### src/rtl/mem_copy_engine_pkg.sv
// Shared definitions for the memory copy engine.
//   state_e : copy FSM states
//   ADDR_W  : memory address width (addresses wrap modulo 2^ADDR_W)
package mem_copy_pkg;

   localparam int unsigned ADDR_W = 16;

   typedef enum logic [2:0] {
      IDLE,
      PRIME,
      STREAM,
      DRAIN,
      FIN
   } state_e;

endpackage

### src/rtl/mem_copy_engine_if.sv
// Control + memory-port bundle for mem_copy_engine.
//   Control : start, src, dst, len        (into engine)
//             busy, done                  (out of engine)
//   Memory  : rd_addr, wr_addr, wr_enable, wr_data (out of engine)
//             rd_data                     (into engine, 1-cycle read latency)
//   Fill    : fill, fill_value            (only when MEM_COPY_FILL_EN is defined)
// Modports: master = the engine, slave = control block / memory side.
interface mem_copy_engine_if #(
   parameter int unsigned width = 16,
   parameter int unsigned LEN_W = 16
);
   import mem_copy_pkg::*;

   logic              start;
   logic [ADDR_W-1:0] src;
   logic [ADDR_W-1:0] dst;
   logic [LEN_W-1:0]  len;
   logic              busy;
   logic              done;
   logic [ADDR_W-1:0] rd_addr;
   logic [ADDR_W-1:0] wr_addr;
   logic              wr_enable;
   logic [width-1:0]  wr_data;
   logic [width-1:0]  rd_data;
`ifdef MEM_COPY_FILL_EN
   logic              fill;
   logic [width-1:0]  fill_value;
`endif

   modport master (
      input  start, src, dst, len, rd_data,
`ifdef MEM_COPY_FILL_EN
      input  fill, fill_value,
`endif
      output busy, done, rd_addr, wr_addr, wr_enable, wr_data
   );

   modport slave (
      output start, src, dst, len, rd_data,
`ifdef MEM_COPY_FILL_EN
      output fill, fill_value,
`endif
      input  busy, done, rd_addr, wr_addr, wr_enable, wr_data
   );

endinterface

### src/rtl/mem_copy_engine.sv
// Block copy engine: moves len words from src to dst in one read-always memory,
// streaming one word per cycle after a single prime cycle.
// Ports:
//   clk   : system clock
//   rst_n : asynchronous active-low reset (aborts a transfer, no done pulse)
//   bus   : mem_copy_engine_if.master (control handshake + memory port)
// Optional: define MEM_COPY_FILL_EN to add fill/fill_value; with fill=1 the
// destination is written with fill_value using the same timing as a copy.
module mem_copy_engine
   import mem_copy_pkg::*;
#(
   parameter int unsigned width = 16,
   parameter int unsigned LEN_W = 16
) (
   input  logic              clk,
   input  logic              rst_n,
   mem_copy_engine_if.master bus
);

   state_e            r_state, w_state_d;
   logic [ADDR_W-1:0] r_src, r_dst, r_rd_hold;
   logic [LEN_W-1:0]  r_len, r_k, w_k_d;
   logic              w_accept, w_advance;
   logic [width-1:0]  w_src_data, w_wr_data;
   logic [ADDR_W-1:0] w_rd_addr, w_wr_addr;
   logic              w_busy, w_done, w_wr_enable;

`ifdef MEM_COPY_FILL_EN
   logic              r_fill;
   logic [width-1:0]  r_fill_value;

   always_ff @(posedge clk or negedge rst_n) begin
      if (!rst_n) begin
         r_fill       <= 1'b0;
         r_fill_value <= '0;
      end else if (w_accept) begin
         r_fill       <= bus.fill;
         r_fill_value <= bus.fill_value;
      end
   end

   // Fill mode leaves the read address parked; the memory is read-always so
   // this is harmless.
   assign w_advance  = !r_fill;
   assign w_src_data = r_fill ? r_fill_value : bus.rd_data;
`else
   assign w_advance  = 1'b1;
   assign w_src_data = bus.rd_data;
`endif

   // Start is honoured in IDLE and in FIN, so transfers can run back-to-back.
   assign w_accept = bus.start && ((r_state == IDLE) || (r_state == FIN));

   always_ff @(posedge clk or negedge rst_n) begin
      if (!rst_n) begin
         r_state   <= IDLE;
         r_src     <= '0;
         r_dst     <= '0;
         r_len     <= '0;
         r_k       <= '0;
         r_rd_hold <= '0;
      end else begin
         r_state   <= w_state_d;
         r_k       <= w_k_d;
         r_rd_hold <= w_rd_addr;
         if (w_accept) begin
            r_src <= bus.src;
            r_dst <= bus.dst;
            r_len <= bus.len;
         end
      end
   end

   // rd_data answers the address presented last cycle, so in STREAM the word
   // read at src+k-1 is written to dst+k-1 while src+k is being fetched.
   always_comb begin
      w_state_d   = r_state;
      w_k_d       = r_k;
      w_busy      = 1'b0;
      w_done      = 1'b0;
      w_wr_enable = 1'b0;
      w_rd_addr   = r_rd_hold;
      w_wr_addr   = '0;
      w_wr_data   = '0;

      unique case (r_state)
         IDLE: begin
         end
         PRIME: begin
            w_busy = 1'b1;
            if (w_advance) w_rd_addr = r_src;
            w_state_d = (r_len == LEN_W'(1)) ? DRAIN : STREAM;
         end
         STREAM: begin
            w_busy      = 1'b1;
            if (w_advance) w_rd_addr = r_src + ADDR_W'(r_k);
            w_wr_addr   = r_dst + ADDR_W'(r_k) - ADDR_W'(1);
            w_wr_enable = 1'b1;
            w_wr_data   = w_src_data;
            w_k_d       = r_k + LEN_W'(1);
            if (r_k == r_len - LEN_W'(1)) w_state_d = DRAIN;
         end
         DRAIN: begin
            w_busy      = 1'b1;
            w_wr_addr   = r_dst + ADDR_W'(r_len) - ADDR_W'(1);
            w_wr_enable = 1'b1;
            w_wr_data   = w_src_data;
            w_state_d   = FIN;
         end
         FIN: begin
            w_done    = 1'b1;
            w_state_d = IDLE;
         end
         default: w_state_d = IDLE;
      endcase

      if (w_accept) begin
         w_state_d = (bus.len == '0) ? FIN : PRIME;
         w_k_d     = LEN_W'(1);
      end
   end

   assign bus.busy      = w_busy;
   assign bus.done      = w_done;
   assign bus.rd_addr   = w_rd_addr;
   assign bus.wr_addr   = w_wr_addr;
   assign bus.wr_enable = w_wr_enable;
   assign bus.wr_data   = w_wr_data;

endmodule

### src/flat_wrapper.sv
// flat-port wrapper written by rule: the top's interface ports become plain ports
module mem_copy_engine_flat import mem_copy_pkg::*;
#(
   parameter int unsigned width = 16,
   parameter int unsigned LEN_W = 16
)
  (clk, rst_n, bus_start, bus_src, bus_dst, bus_len, bus_rd_data, bus_busy, bus_done, bus_rd_addr, bus_wr_addr, bus_wr_enable, bus_wr_data);
  mem_copy_engine_if #(.width(width), .LEN_W(LEN_W)) bus_i ();
  input  logic clk;
  input  logic rst_n;
  input wire logic [$bits(bus_i.start)-1:0] bus_start;
  input wire logic [$bits(bus_i.src)-1:0] bus_src;
  input wire logic [$bits(bus_i.dst)-1:0] bus_dst;
  input wire logic [$bits(bus_i.len)-1:0] bus_len;
  input wire logic [$bits(bus_i.rd_data)-1:0] bus_rd_data;
  output wire logic [$bits(bus_i.busy)-1:0] bus_busy;
  output wire logic [$bits(bus_i.done)-1:0] bus_done;
  output wire logic [$bits(bus_i.rd_addr)-1:0] bus_rd_addr;
  output wire logic [$bits(bus_i.wr_addr)-1:0] bus_wr_addr;
  output wire logic [$bits(bus_i.wr_enable)-1:0] bus_wr_enable;
  output wire logic [$bits(bus_i.wr_data)-1:0] bus_wr_data;
  assign bus_i.start = bus_start;
  assign bus_i.src = bus_src;
  assign bus_i.dst = bus_dst;
  assign bus_i.len = bus_len;
  assign bus_i.rd_data = bus_rd_data;
  assign bus_busy = bus_i.busy;
  assign bus_done = bus_i.done;
  assign bus_rd_addr = bus_i.rd_addr;
  assign bus_wr_addr = bus_i.wr_addr;
  assign bus_wr_enable = bus_i.wr_enable;
  assign bus_wr_data = bus_i.wr_data;
  mem_copy_engine #(.width(width), .LEN_W(LEN_W)) u_core (.clk(clk), .rst_n(rst_n), .bus(bus_i));
endmodule
### config.mk
export PLATFORM = ihp-sg13g2
export DESIGN_NAME = mem_copy_engine_flat
export DESIGN_NICKNAME = d
export VERILOG_FILES = /design/src/rtl/mem_copy_engine_pkg.sv /design/src/rtl/mem_copy_engine_if.sv /design/src/rtl/mem_copy_engine.sv /design/src/flat_wrapper.sv
export SDC_FILE = /design/constraint.sdc
export NUM_CORES = 1
export LEC_CHECK = 0
export ABC_AREA = 1
export ABC_CLOCK_PERIOD_IN_PS = 1900
export BUFFER_PORTS_ARGS = -buffer_cell sg13g2_buf_2
export CORE_ASPECT_RATIO = 1.1
export CORE_MARGIN = 20
export CORE_UTILIZATION = 35
export CTS_CLUSTER_SIZE = 5
export DETAILED_ROUTE_END_ITERATION = 8
export PLACE_DENSITY = 0.67
export SLEW_MARGIN = 20
export SYNTH_ARGS = -nofsm -noshare
export SYNTH_HDL_FRONTEND = slang
export SYNTH_SLANG_ARGS = --single-unit
### constraint.sdc
create_clock -name clk -period 1.9 [get_ports clk]
set_input_delay 0.19 -clock clk [delete_from_list [all_inputs] [get_ports clk]]
set_output_delay 0.19 -clock clk [all_outputs]
set_load 0.05 [all_outputs]
==> flow_metrics.env, run 1 <==
export IMPL_status="finished, violations left"
export IMPL_synth_area_top_cells="dfrbpq_1, nand2_1, xnor2_1"
export IMPL_ys_warn_count=1
export IMPL_synth_top_area_share_pct=36.1
export IMPL_clkTransAtPathRegs_ns=0.03
export IMPL_overflow=0
export IMPL_crit_required_ns=1.71
export IMPL_cts_tree="done"
export IMPL_cts_hold_buffers_added=0
export IMPL_start_kind="flip-flop"
export IMPL_critPathBufInv=2
export IMPL_routed_wl_mm=27.8
export IMPL_ys_ff_latch=83
export IMPL_tap_cells=0
export IMPL_end_kind="output port"
export IMPL_io_pins=118
export IMPL_synthFlopType="dfrbpq_1"
export IMPL_hold_violations=0
export IMPL_cts_made_buffers=17
export IMPL_worst_clock_skew_ns=0.00589
export IMPL_min_path_type="input pin to flip-flop"
export IMPL_timing_final_ws_setup_ns=-0.407
export IMPL_grt_max_degree=17
export IMPL_place_inst=1086
export IMPL_cts_root_buf="buf_8"
export IMPL_fin_nets=1273
export IMPL_routedWlPerCell_um=22.9
export IMPL_crit_type="flip-flop to output port"
export IMPL_synthDistinctLibCells=32
export IMPL_crit_family="simple AND/OR/NAND/NOR gates"
export IMPL_rsz0062_at_grt="true"
export IMPL_rows=49
export IMPL_grt_pass1_wl_mm=42.8
export IMPL_slew_headroom_pct=88.6
export IMPL_die_x_um=211
export IMPL_drcViolationCount=0
export IMPL_path_max_fanout=2
export IMPL_holdPathStages=3
export IMPL_reg2reg_slack_ns=-0.39
export IMPL_hold_path_end="u_core.r_src[14]$_DFFE_PN0P_"
export IMPL_fin_crit_ns=2.31
export IMPL_fanout_violations=1
export IMPL_post_synth_top_count_cell="nand2_1"
export IMPL_n_antenna_cell=0
export IMPL_dieArea_sq_mm=0.0482
export IMPL_max_clock_path_buffers=2
export IMPL_period_share_pct=121
export IMPL_min_from="bus_src[14]"
export IMPL_holdWs_ns=0.0603
export IMPL_dr_pass1_iters=5
export IMPL_port_buffers=117
export IMPL_violations="max-fanout violations, negative setup slack"
export IMPL_drive_gt1_share_pct=22.4
export IMPL_clock_sinks=83
export IMPL_area_growth_pct=33.4
export IMPL_ant_nets=0
export IMPL_final_core_util_pct=47.5
export IMPL_final_cells=1217
export IMPL_drtIter0Drc=282
export IMPL_critPathArrivalTime_ns=2.12
export IMPL_yosys_area_top_type="dfrbpq_1"
export IMPL_cpMostUsedCell="nand2_2"
export IMPL_synth_avg_cell_area_sq_um=13.0
export IMPL_path_cells="buf_2 -> xor2_1 -> nand2_2 -> nand2_2 -> nand2_2 -> nand3_1 -> nand3_1 -> nand2_2 -> nand3_1 -> nand2_2 -> nand3_1 -> nand2_2 -> nand3_1 -> nand2_2 -> nand3_1 -> nand2_2 -> nand2_2 -> nand2_2 -> nand3_1 -> nand2_2 -> buf_8"
export IMPL_grt_usage_pct=7.79
export IMPL_dp_hpwl_mm=21.5
export IMPL_antenna_found_initial=0
export IMPL_syn_inst=870
export IMPL_maxCapViolations=0
export IMPL_r2r_start="u_core.r_k[2]$_DFFE_PN0P_"
export IMPL_vias_per_cell=5.57
export IMPL_yosysSeqAreaShare_pct=36.1
export IMPL_synth_common_cells="nand2_1, inv_1, nor2_1"
export IMPL_slowest_delay_ns=0.19
export IMPL_htreeDepth=4
export IMPL_fp_dieH_um=228
export IMPL_tightest_slew_ns=0.286
export IMPL_r2r_end="u_core.r_rd_hold[8]$_DFF_PN0_"
export IMPL_clk_latency_ns=0.30
export IMPL_start_util_pct=35.6
export IMPL_fmax_mhz=434
export IMPL_slew_violations=0
export IMPL_core_area_sq_mm=0.0317
export IMPL_rr_worst_depth=27
export IMPL_syn_cell_area_sq_mm=0.0113
export IMPL_gp_congestion=0.556
export IMPL_vias=6778
export IMPL_setup_viol=22
export IMPL_crit_path_top_delay_cell="dfrbpq_2"
export IMPL_grt_pass1_vias=6518
export IMPL_syn_num_nets=937
per-stage QoR:
step	cell area (sq um)	setup TNS (ns)	setup slack, ns
after floorplan	11300	-0.260	-0.0961
after global placement	13000	-0.153	-0.0385
after detailed placement	13000	-0.495	-0.0803
after CTS	14900	-6.23	-0.334
after global routing	15000	-11.80	-0.600
final	15000	-7.15	-0.407
how the worst max path moves through the flow:
| stage | startpoint | cells after the start | endpoint | slack [ns] |
|---|---|---|---|---|
| 6_report | u_core.r_k[2]$_DFFE_PN0P_ | 21 | bus_rd_addr[15] | -0.41 |
| 5_1_grt | u_core.r_k[2]$_DFFE_PN0P_ | 21 | bus_wr_addr[14] | -0.60 |
| 4_1_cts | u_core.r_k[1]$_DFFE_PN0P_ | 20 | bus_wr_addr[13] | -0.33 |
| 3_5_place_dp | u_core.r_len[2]$_DFFE_PN0P_ | 18 | u_core.r_state[0]$_DFFE_PN0P_ | -0.08 |
| 3_3_place_gp | u_core.r_k[1]$_DFFE_PN0P_ | 20 | bus_wr_addr[13] | -0.04 |
| 2_1_floorplan | u_core.r_len[1]$_DFFE_PN0P_ | 18 | bus_wr_addr[13] | -0.1 |
cells by family after synthesis:
logic type             after synthesis  synth area share [%]
AND/OR/NAND/NOR                    401                  30.4
buffers and inverters              147                  8.68
multiplexers                        17                  2.74
AO/OA/AOI/OAI                      143                  12.0
XOR/XNOR                            79                  10.2
flip-flops                          83                  36.1
flip-flops by register name, summed over array words and instances, names as in the netlist:
| name | count |
|---|---|
| u_core.r_dst | 16 |
| u_core.r_state | 3 |
| u_core.r_rd_hold | 16 |
| u_core.r_len | 16 |
| u_core.r_src | 16 |
| u_core.r_k | 16 |
cell type report:
class,count,area (sq um)
inverter,105,577
clock inverter,13,70.8
sequential,83,4080
multi-input combinational,640,6460
timing repair buffer,359,3100
clock buffer,17,749
fill,1989,16600
layer usage:
metal	GRT usage [%]	routed length, um	share of wire [%]
Metal3	11.2	11000	40
Metal4	0.549	1310	4.7
Metal5	0	0	0
Metal2	20.6	15500	56
worst register-to-register path, delay by kind of cell (launching register included):
kind | cells | stage delay, ns
simple gates | 11 | 0.82
buf+inv | 15 | 1.04
xor+xnor | 1 | 0.14
flops | 1 | 0.19
cell usage in the layout, fill, tap and decap left out, types with 17 or more instances in the layout:
master    synthesis  routed
buf_1            34     217
buf_2             3     116
inv_1           104     115
nand2_1         118      91
nor2_1           96      86
dfrbpq_1         83      74
a21oi_1          76      67
nand2_2          34      61
nand3_1          53      53
xnor2_1          49      49
o21ai_1          45      45
xor2_1           30      30
nor2b_1          24      24
a22oi_1          18      18
nor2_2            7      17
nand2b_1         17      17
nor3_1           19      17
mux2_1           17      17
what timing repair did:
item,in CTS,in global routing
setup endpoints to repair,23,45
pin swaps,22,33
resized for setup,66,40
endpoints found under the hold margin,0,0
setup buffers,114,22
Power of run 1 is not shown: default switching activity piles up to over one toggle a cycle in this logic, so the estimate is an artifact.
==> run 2: changes to the inputs <==
- PLACE_DENSITY: 0.67 -> 0.6
- TNS_END_PERCENT: default -> 30
==> run 2 against run 1 <==
The flow still finishes with violations (max-fanout violations, negative setup slack). Clock skew grew 0.0058 ns. Final cell count shrank 3.6%. Critical endpoint is now bus_wr_addr[1]. Count of clock-buffer cells in the layout is the same. Utilization shrank 1.6 points. Sequential cell count is the same. Setup slack lost 0.098 ns. Maximum frequency shrank 4.1%. Cell area shrank 3.3%. Critical path depth grew 1. Routed wire length shrank 2.8%. Register-to-register slack gained 0.40 ns.
==> flow_metrics.env, run 2 (same netlist as run 1, synthesis figures left out) <==
export IMPL_clk_latency_ns=0.31
export IMPL_cts_made_buffers=17
export IMPL_placed_area_sq_mm=0.0130
export IMPL_maxCapViolations=0
export IMPL_fillers=1983
export IMPL_layout_common_cells="buf_1, inv_1, buf_2"
export IMPL_overflow=0
export IMPL_metal4_usage_pct=0.112
export IMPL_fin_crit_ns=2.40
export IMPL_critPathBufInv=19
export IMPL_cts_tree="done"
export IMPL_crit_path_top_delay_cell="dfrbpq_2"
export IMPL_grt_util_metal2_pct=19.6
export IMPL_port_buffers=117
export IMPL_tap_cells=0
export IMPL_critPathArrivalTime_ns=2.21
export IMPL_fin_tns_setup_ns=-5.74
export IMPL_grtUsagemetal3_pct=11.0
export IMPL_vias_per_cell=5.57
export IMPL_slew_headroom_pct=85.0
export IMPL_fp_dieH_um=228
export IMPL_dp_hpwl_mm=21.8
export IMPL_grt_busiest_layer="Metal2"
export IMPL_setup_viol=21
export IMPL_end_kind="output port"
export IMPL_max_clock_path_buffers=2
export IMPL_dr_pass1_iters=5
export IMPL_drive_gt1_share_pct=19.5
export IMPL_worst_clock_skew_ns=0.0117
export IMPL_metal4WireLength_mm=1.07
export IMPL_drtIter0Drc=349
export IMPL_violations="max-fanout violations, negative setup slack"
export IMPL_clock_sinks=83
export IMPL_start_util_pct=35.6
export IMPL_start_kind="flip-flop"
export IMPL_io_pins=118
export IMPL_grt_max_degree=17
export IMPL_rows=49
export IMPL_fin_nets=1229
export IMPL_final_design_area_no_fill_sq_mm=0.0145
export IMPL_path_cells="buf_8 -> xnor2_1 -> buf_1 -> buf_1 -> buf_1 -> buf_1 -> buf_1 -> buf_1 -> buf_1 -> buf_1 -> buf_1 -> buf_1 -> buf_1 -> buf_1 -> buf_1 -> buf_1 -> buf_1 -> buf_1 -> buf_1 -> o21ai_1 -> o21ai_1 -> buf_4"
export IMPL_n_antenna_cell=0
export IMPL_area_growth_pct=28.9
export IMPL_timing_final_ws_setup_ns=-0.504
export IMPL_antenna_found_initial=0
export IMPL_period_share_pct=127
export IMPL_htreeDepth=4
export IMPL_crit_type="flip-flop to output port"
export IMPL_fanout_violations=1
export IMPL_hold_violations=0
export IMPL_slew_violations=0
export IMPL_cpMostUsedCell="buf_1"
export IMPL_status="finished, violations left"
export IMPL_gp_congestion=0.553
export IMPL_cts_hold_buffers_added=0
export IMPL_final_common_cell="buf_1"
export IMPL_slowest_delay_ns=0.20
export IMPL_wl_metal2_mm=14.9
export IMPL_clkTransAtPathRegs_ns=0.03
export IMPL_ant_nets=0
export IMPL_grt_pass1_vias=6273
export IMPL_crit_family="buffers and inverters"
export IMPL_core_area_sq_mm=0.0317
export IMPL_final_core_util_pct=45.9
export IMPL_rsz0062_at_grt="true"
export IMPL_cts_root_buf="buf_8"
export IMPL_dieArea_sq_mm=0.0482
export IMPL_wl_metal3_mm=11.1
export IMPL_seqCellArea_sq_mm=0.00407
export IMPL_grt_usage_pct=7.41
export IMPL_tightest_slew_ns=0.377
export IMPL_multi_input_area_sq_mm=0.00632
export IMPL_fmax_mhz=416
export IMPL_crit_required_ns=1.71
export IMPL_grt_pass1_wl_mm=40.4
export IMPL_min_path_type="input pin to flip-flop"
export IMPL_drcViolationCount=0
export IMPL_routed_wl_mm=27.1
export IMPL_vias=6528
export IMPL_die_x_um=211
export IMPL_routedWlPerCell_um=23.1
export IMPL_path_max_fanout=3
run 2: cell types whose count changed in the layout (fill, tap and decap cells not counted), moves of 3 or more:
cell	before	now
nor2_2	17	12
a21oi_1	67	73
nor4_1	7	10
nand2_2	61	49
buf_1	217	184
dfrbpq_1	74	79
nor2_1	86	91
buf_2	116	105
nor4_2	3	0
a21oi_2	11	5
nand2_1	91	103
dfrbpq_2	9	4
run 2: routing by layer:
| layer | up-vias | part of all wire [%] |
|---|---|---|
| Metal4 | 0 | 4.0 |
| Metal5 | - | 0 |
| Metal2 | 2913 | 55 |
| Metal3 | 142 | 41 |
| Metal1 | 3473 | - |
run 2: repair_timing:
action                                  in CTS  in global routing
pin swaps                                    7                  8
setup buffers                               47                 19
resized for setup                           30                 38
endpoints found under the setup margin      29                 42
run 2: layout make-up:
class | count | share of cell area, %
clock buffers | 17 | 5.16
clock inverters | 13 | 0.487
inverters | 105 | 3.97
multi-input cells | 640 | 43.5
flip-flops and latches | 83 | 28.0
repair buffers | 315 | 18.8
run 2: through the flow:
step / instances / setup slack [ns] / hold slack, ns
2_1_floorplan: 870 / -0.0961 / 0.287
3_3_place_gp: 1088 / -0.0383 / 0.322
3_5_place_dp: 1088 / -0.0469 / 0.328
4_1_cts: 1165 / -0.348 / 0.0322
5_1_grt: 1173 / -0.712 / 0.0264
6_report: 1173 / -0.504 / 0.0607
run 2: final timing paths:
path                       cells after the start                         start                       endpoint  slack (ns)
setup / recovery                              22     u_core.r_k[1]$_DFFE_PN0P_                 bus_wr_addr[1]       -0.50
max in group asynchronous                      3                         rst_n    u_core.r_dst[1]$_DFFE_PN0P_        1.26
hold / removal                                 3                    bus_src[6]    u_core.r_src[6]$_DFFE_PN0P_        0.06
setup reg to reg                              17   u_core.r_len[2]$_DFFE_PN0P_  u_core.r_state[0]$_DFFE_PN0P_        0.01
hold reg to reg                                2  u_core.r_src[10]$_DFFE_PN0P_   u_core.r_src[10]$_DFFE_PN0P_        0.34
min in group asynchronous                      1                         rst_n   u_core.r_src[12]$_DFFE_PN0P_        0.07
run 2: worst reg2reg max path: stages, from the launching register on:
cell and delay [ns]:
dfrbpq_1 0.22, nor3_2 0.14, inv_2 0.05, nor3_2 0.12
nand2_2 0.08, nor2_2 0.06, nand2_1 0.08, nor2_2 0.07
nand2_1 0.08, nor2_2 0.07, nand2_1 0.09, nor2_2 0.08
nand2_1 0.07, nor2_1 0.08, xnor2_1 0.07, nor4_1 0.18
a21oi_2 0.12, a221oi_1 0.09
Power of run 2 is left out for the same reason.
==> run 3: changes to the inputs <==
- MAX_ROUTING_LAYER: default -> Metal4
==> run 3 against run 2 <==
Non-clock buffer count unchanged. The run still ends with max-fanout violations, negative setup slack unresolved. Utilization about the same. Register-to-register slack about the same.
==> flow_metrics.env, run 3 (same netlist as run 1, synthesis figures left out) <==
export IMPL_vias=6509
export IMPL_max_clock_path_buffers=2
export IMPL_violations="max-fanout violations, negative setup slack"
export IMPL_final_common_cell="buf_1"
export IMPL_io_pins=118
export IMPL_cts_made_buffers=17
export IMPL_routed_wl_mm=27.1
export IMPL_die_x_um=211
export IMPL_fin_crit_ns=2.40
export IMPL_path_cells="buf_8 -> xnor2_1 -> buf_1 -> buf_1 -> buf_1 -> buf_1 -> buf_1 -> buf_1 -> buf_1 -> buf_1 -> buf_1 -> buf_1 -> buf_1 -> buf_1 -> buf_1 -> buf_1 -> buf_1 -> buf_1 -> buf_1 -> o21ai_1 -> o21ai_1 -> buf_4"
export IMPL_path_max_fanout=3
export IMPL_clock_sinks=83
export IMPL_clkTransAtPathRegs_ns=0.03
export IMPL_timing_final_ws_setup_ns=-0.500
export IMPL_end_kind="output port"
export IMPL_tightest_slew_ns=0.362
export IMPL_dieArea_sq_mm=0.0482
export IMPL_setup_viol=22
export IMPL_critPathArrivalTime_ns=2.21
export IMPL_tap_cells=0
export IMPL_final_design_area_no_fill_sq_mm=0.0145
export IMPL_cpMostUsedCell="buf_1"
export IMPL_multi_input_area_sq_mm=0.00632
export IMPL_layout_common_cells="buf_1, inv_1, buf_2"
export IMPL_period_share_pct=126
export IMPL_cts_hold_buffers_added=0
export IMPL_hold_violations=0
export IMPL_cts_tree="done"
export IMPL_clk_latency_ns=0.31
export IMPL_drive_gt1_share_pct=19.4
export IMPL_dr_pass1_iters=4
export IMPL_port_buffers=117
export IMPL_fmax_mhz=417
export IMPL_drtIter0Drc=370
export IMPL_seqCellArea_sq_mm=0.00407
export IMPL_slowest_delay_ns=0.20
export IMPL_overflow=0
export IMPL_worst_clock_skew_ns=0.0167
export IMPL_rsz0062_at_grt="true"
export IMPL_fanout_violations=1
export IMPL_grt_pass1_wl_mm=40.4
export IMPL_placed_area_sq_mm=0.0130
export IMPL_core_area_sq_mm=0.0317
export IMPL_slew_violations=0
export IMPL_grt_pass1_vias=6315
export IMPL_fillers=1980
export IMPL_crit_required_ns=1.71
export IMPL_vias_per_cell=5.55
export IMPL_fin_nets=1229
export IMPL_min_path_type="input pin to flip-flop"
export IMPL_n_antenna_cell=0
export IMPL_maxCapViolations=0
export IMPL_start_kind="flip-flop"
export IMPL_antenna_found_initial=0
export IMPL_cts_root_buf="buf_8"
export IMPL_fp_dieH_um=228
export IMPL_start_util_pct=35.6
export IMPL_grt_max_degree=17
export IMPL_dp_hpwl_mm=21.8
export IMPL_ant_nets=0
export IMPL_slew_headroom_pct=85.6
export IMPL_crit_type="flip-flop to output port"
export IMPL_rows=49
export IMPL_gp_congestion=0.689
export IMPL_area_growth_pct=28.9
export IMPL_status="finished, violations left"
export IMPL_drcViolationCount=0
export IMPL_htreeDepth=4
export IMPL_routedWlPerCell_um=23.1
export IMPL_crit_path_top_delay_cell="dfrbpq_2"
export IMPL_grt_usage_pct=10.3
[run 3: cell types whose count changed in the layout (fill, tap and decap cells not counted)]
cell and delta:
buf_1 +1, buf_4 -1
[run 3: area by class of cell]
class | instances | area share, %
clock buffer | 17 | 5.16
timing repair buffer | 315 | 18.8
clock inverter | 13 | 0.487
multi-input combinational | 640 | 43.5
sequential | 83 | 28.0
inverter | 105 | 3.97
[run 3: final timing paths]
path | slack [ns] | depth (start not counted) | endpoint | from
worst max-delay path | -0.50 | 22 | bus_wr_addr[1] | u_core.r_k[1]$_DFFE_PN0P_
worst min-delay path | 0.06 | 3 | u_core.r_src[6]$_DFFE_PN0P_ | bus_src[6]
worst max register to register | 0 | 13 | u_core.r_state[0]$_DFFE_PN0P_ | u_core.r_len[2]$_DFFE_PN0P_
worst min register to register | 0.33 | 2 | u_core.r_src[11]$_DFFE_PN0P_ | u_core.r_src[11]$_DFFE_PN0P_
max in group asynchronous | 1.25 | 3 | u_core.r_dst[1]$_DFFE_PN0P_ | rst_n
min in group asynchronous | 0.07 | 1 | u_core.r_src[12]$_DFFE_PN0P_ | rst_n
[run 3: critical path, delay by kind of cell, from the launching register on]
| kind | cells | cell delay [ns] |
|---|---|---|
| DFF | 1 | 0.20 |
| AOI/OAI and AO/OA | 2 | 0.16 |
| buffers and inverters | 19 | 1.38 |
| xor gates and xnor gates | 1 | 0.13 |
[run 3: timing repair]
action	CTS	global route
pin swaps	7	8
setup endpoints to repair	29	42
setup buffers	47	19
gates resized for setup	30	36
[run 3: metrics by stage]
step	cells	util [%]	setup TNS (ns)	hold slack, ns	setup slack (ns)
after floorplan	870	-	-0.301	0.287	-0.0961
after global placement	1088	41.1	-0.0618	0.322	-0.0383
after detailed placement	1088	41.1	-0.215	0.328	-0.0469
after CTS	1165	45.2	-5.18	0.0322	-0.348
after global routing	1173	45.9	-11.32	0.0169	-0.712
final	1173	45.9	-6.04	0.0570	-0.500
[run 3: metal layers]
metal	up-vias	global-route usage (%)	wire, um
Metal5	-	-	0
Metal4	0	0.112	879
Metal3	129	10.9	11200
Metal2	2915	19.8	15100
Metal1	3465	-	-
Power of run 3 is left out for the same reason.
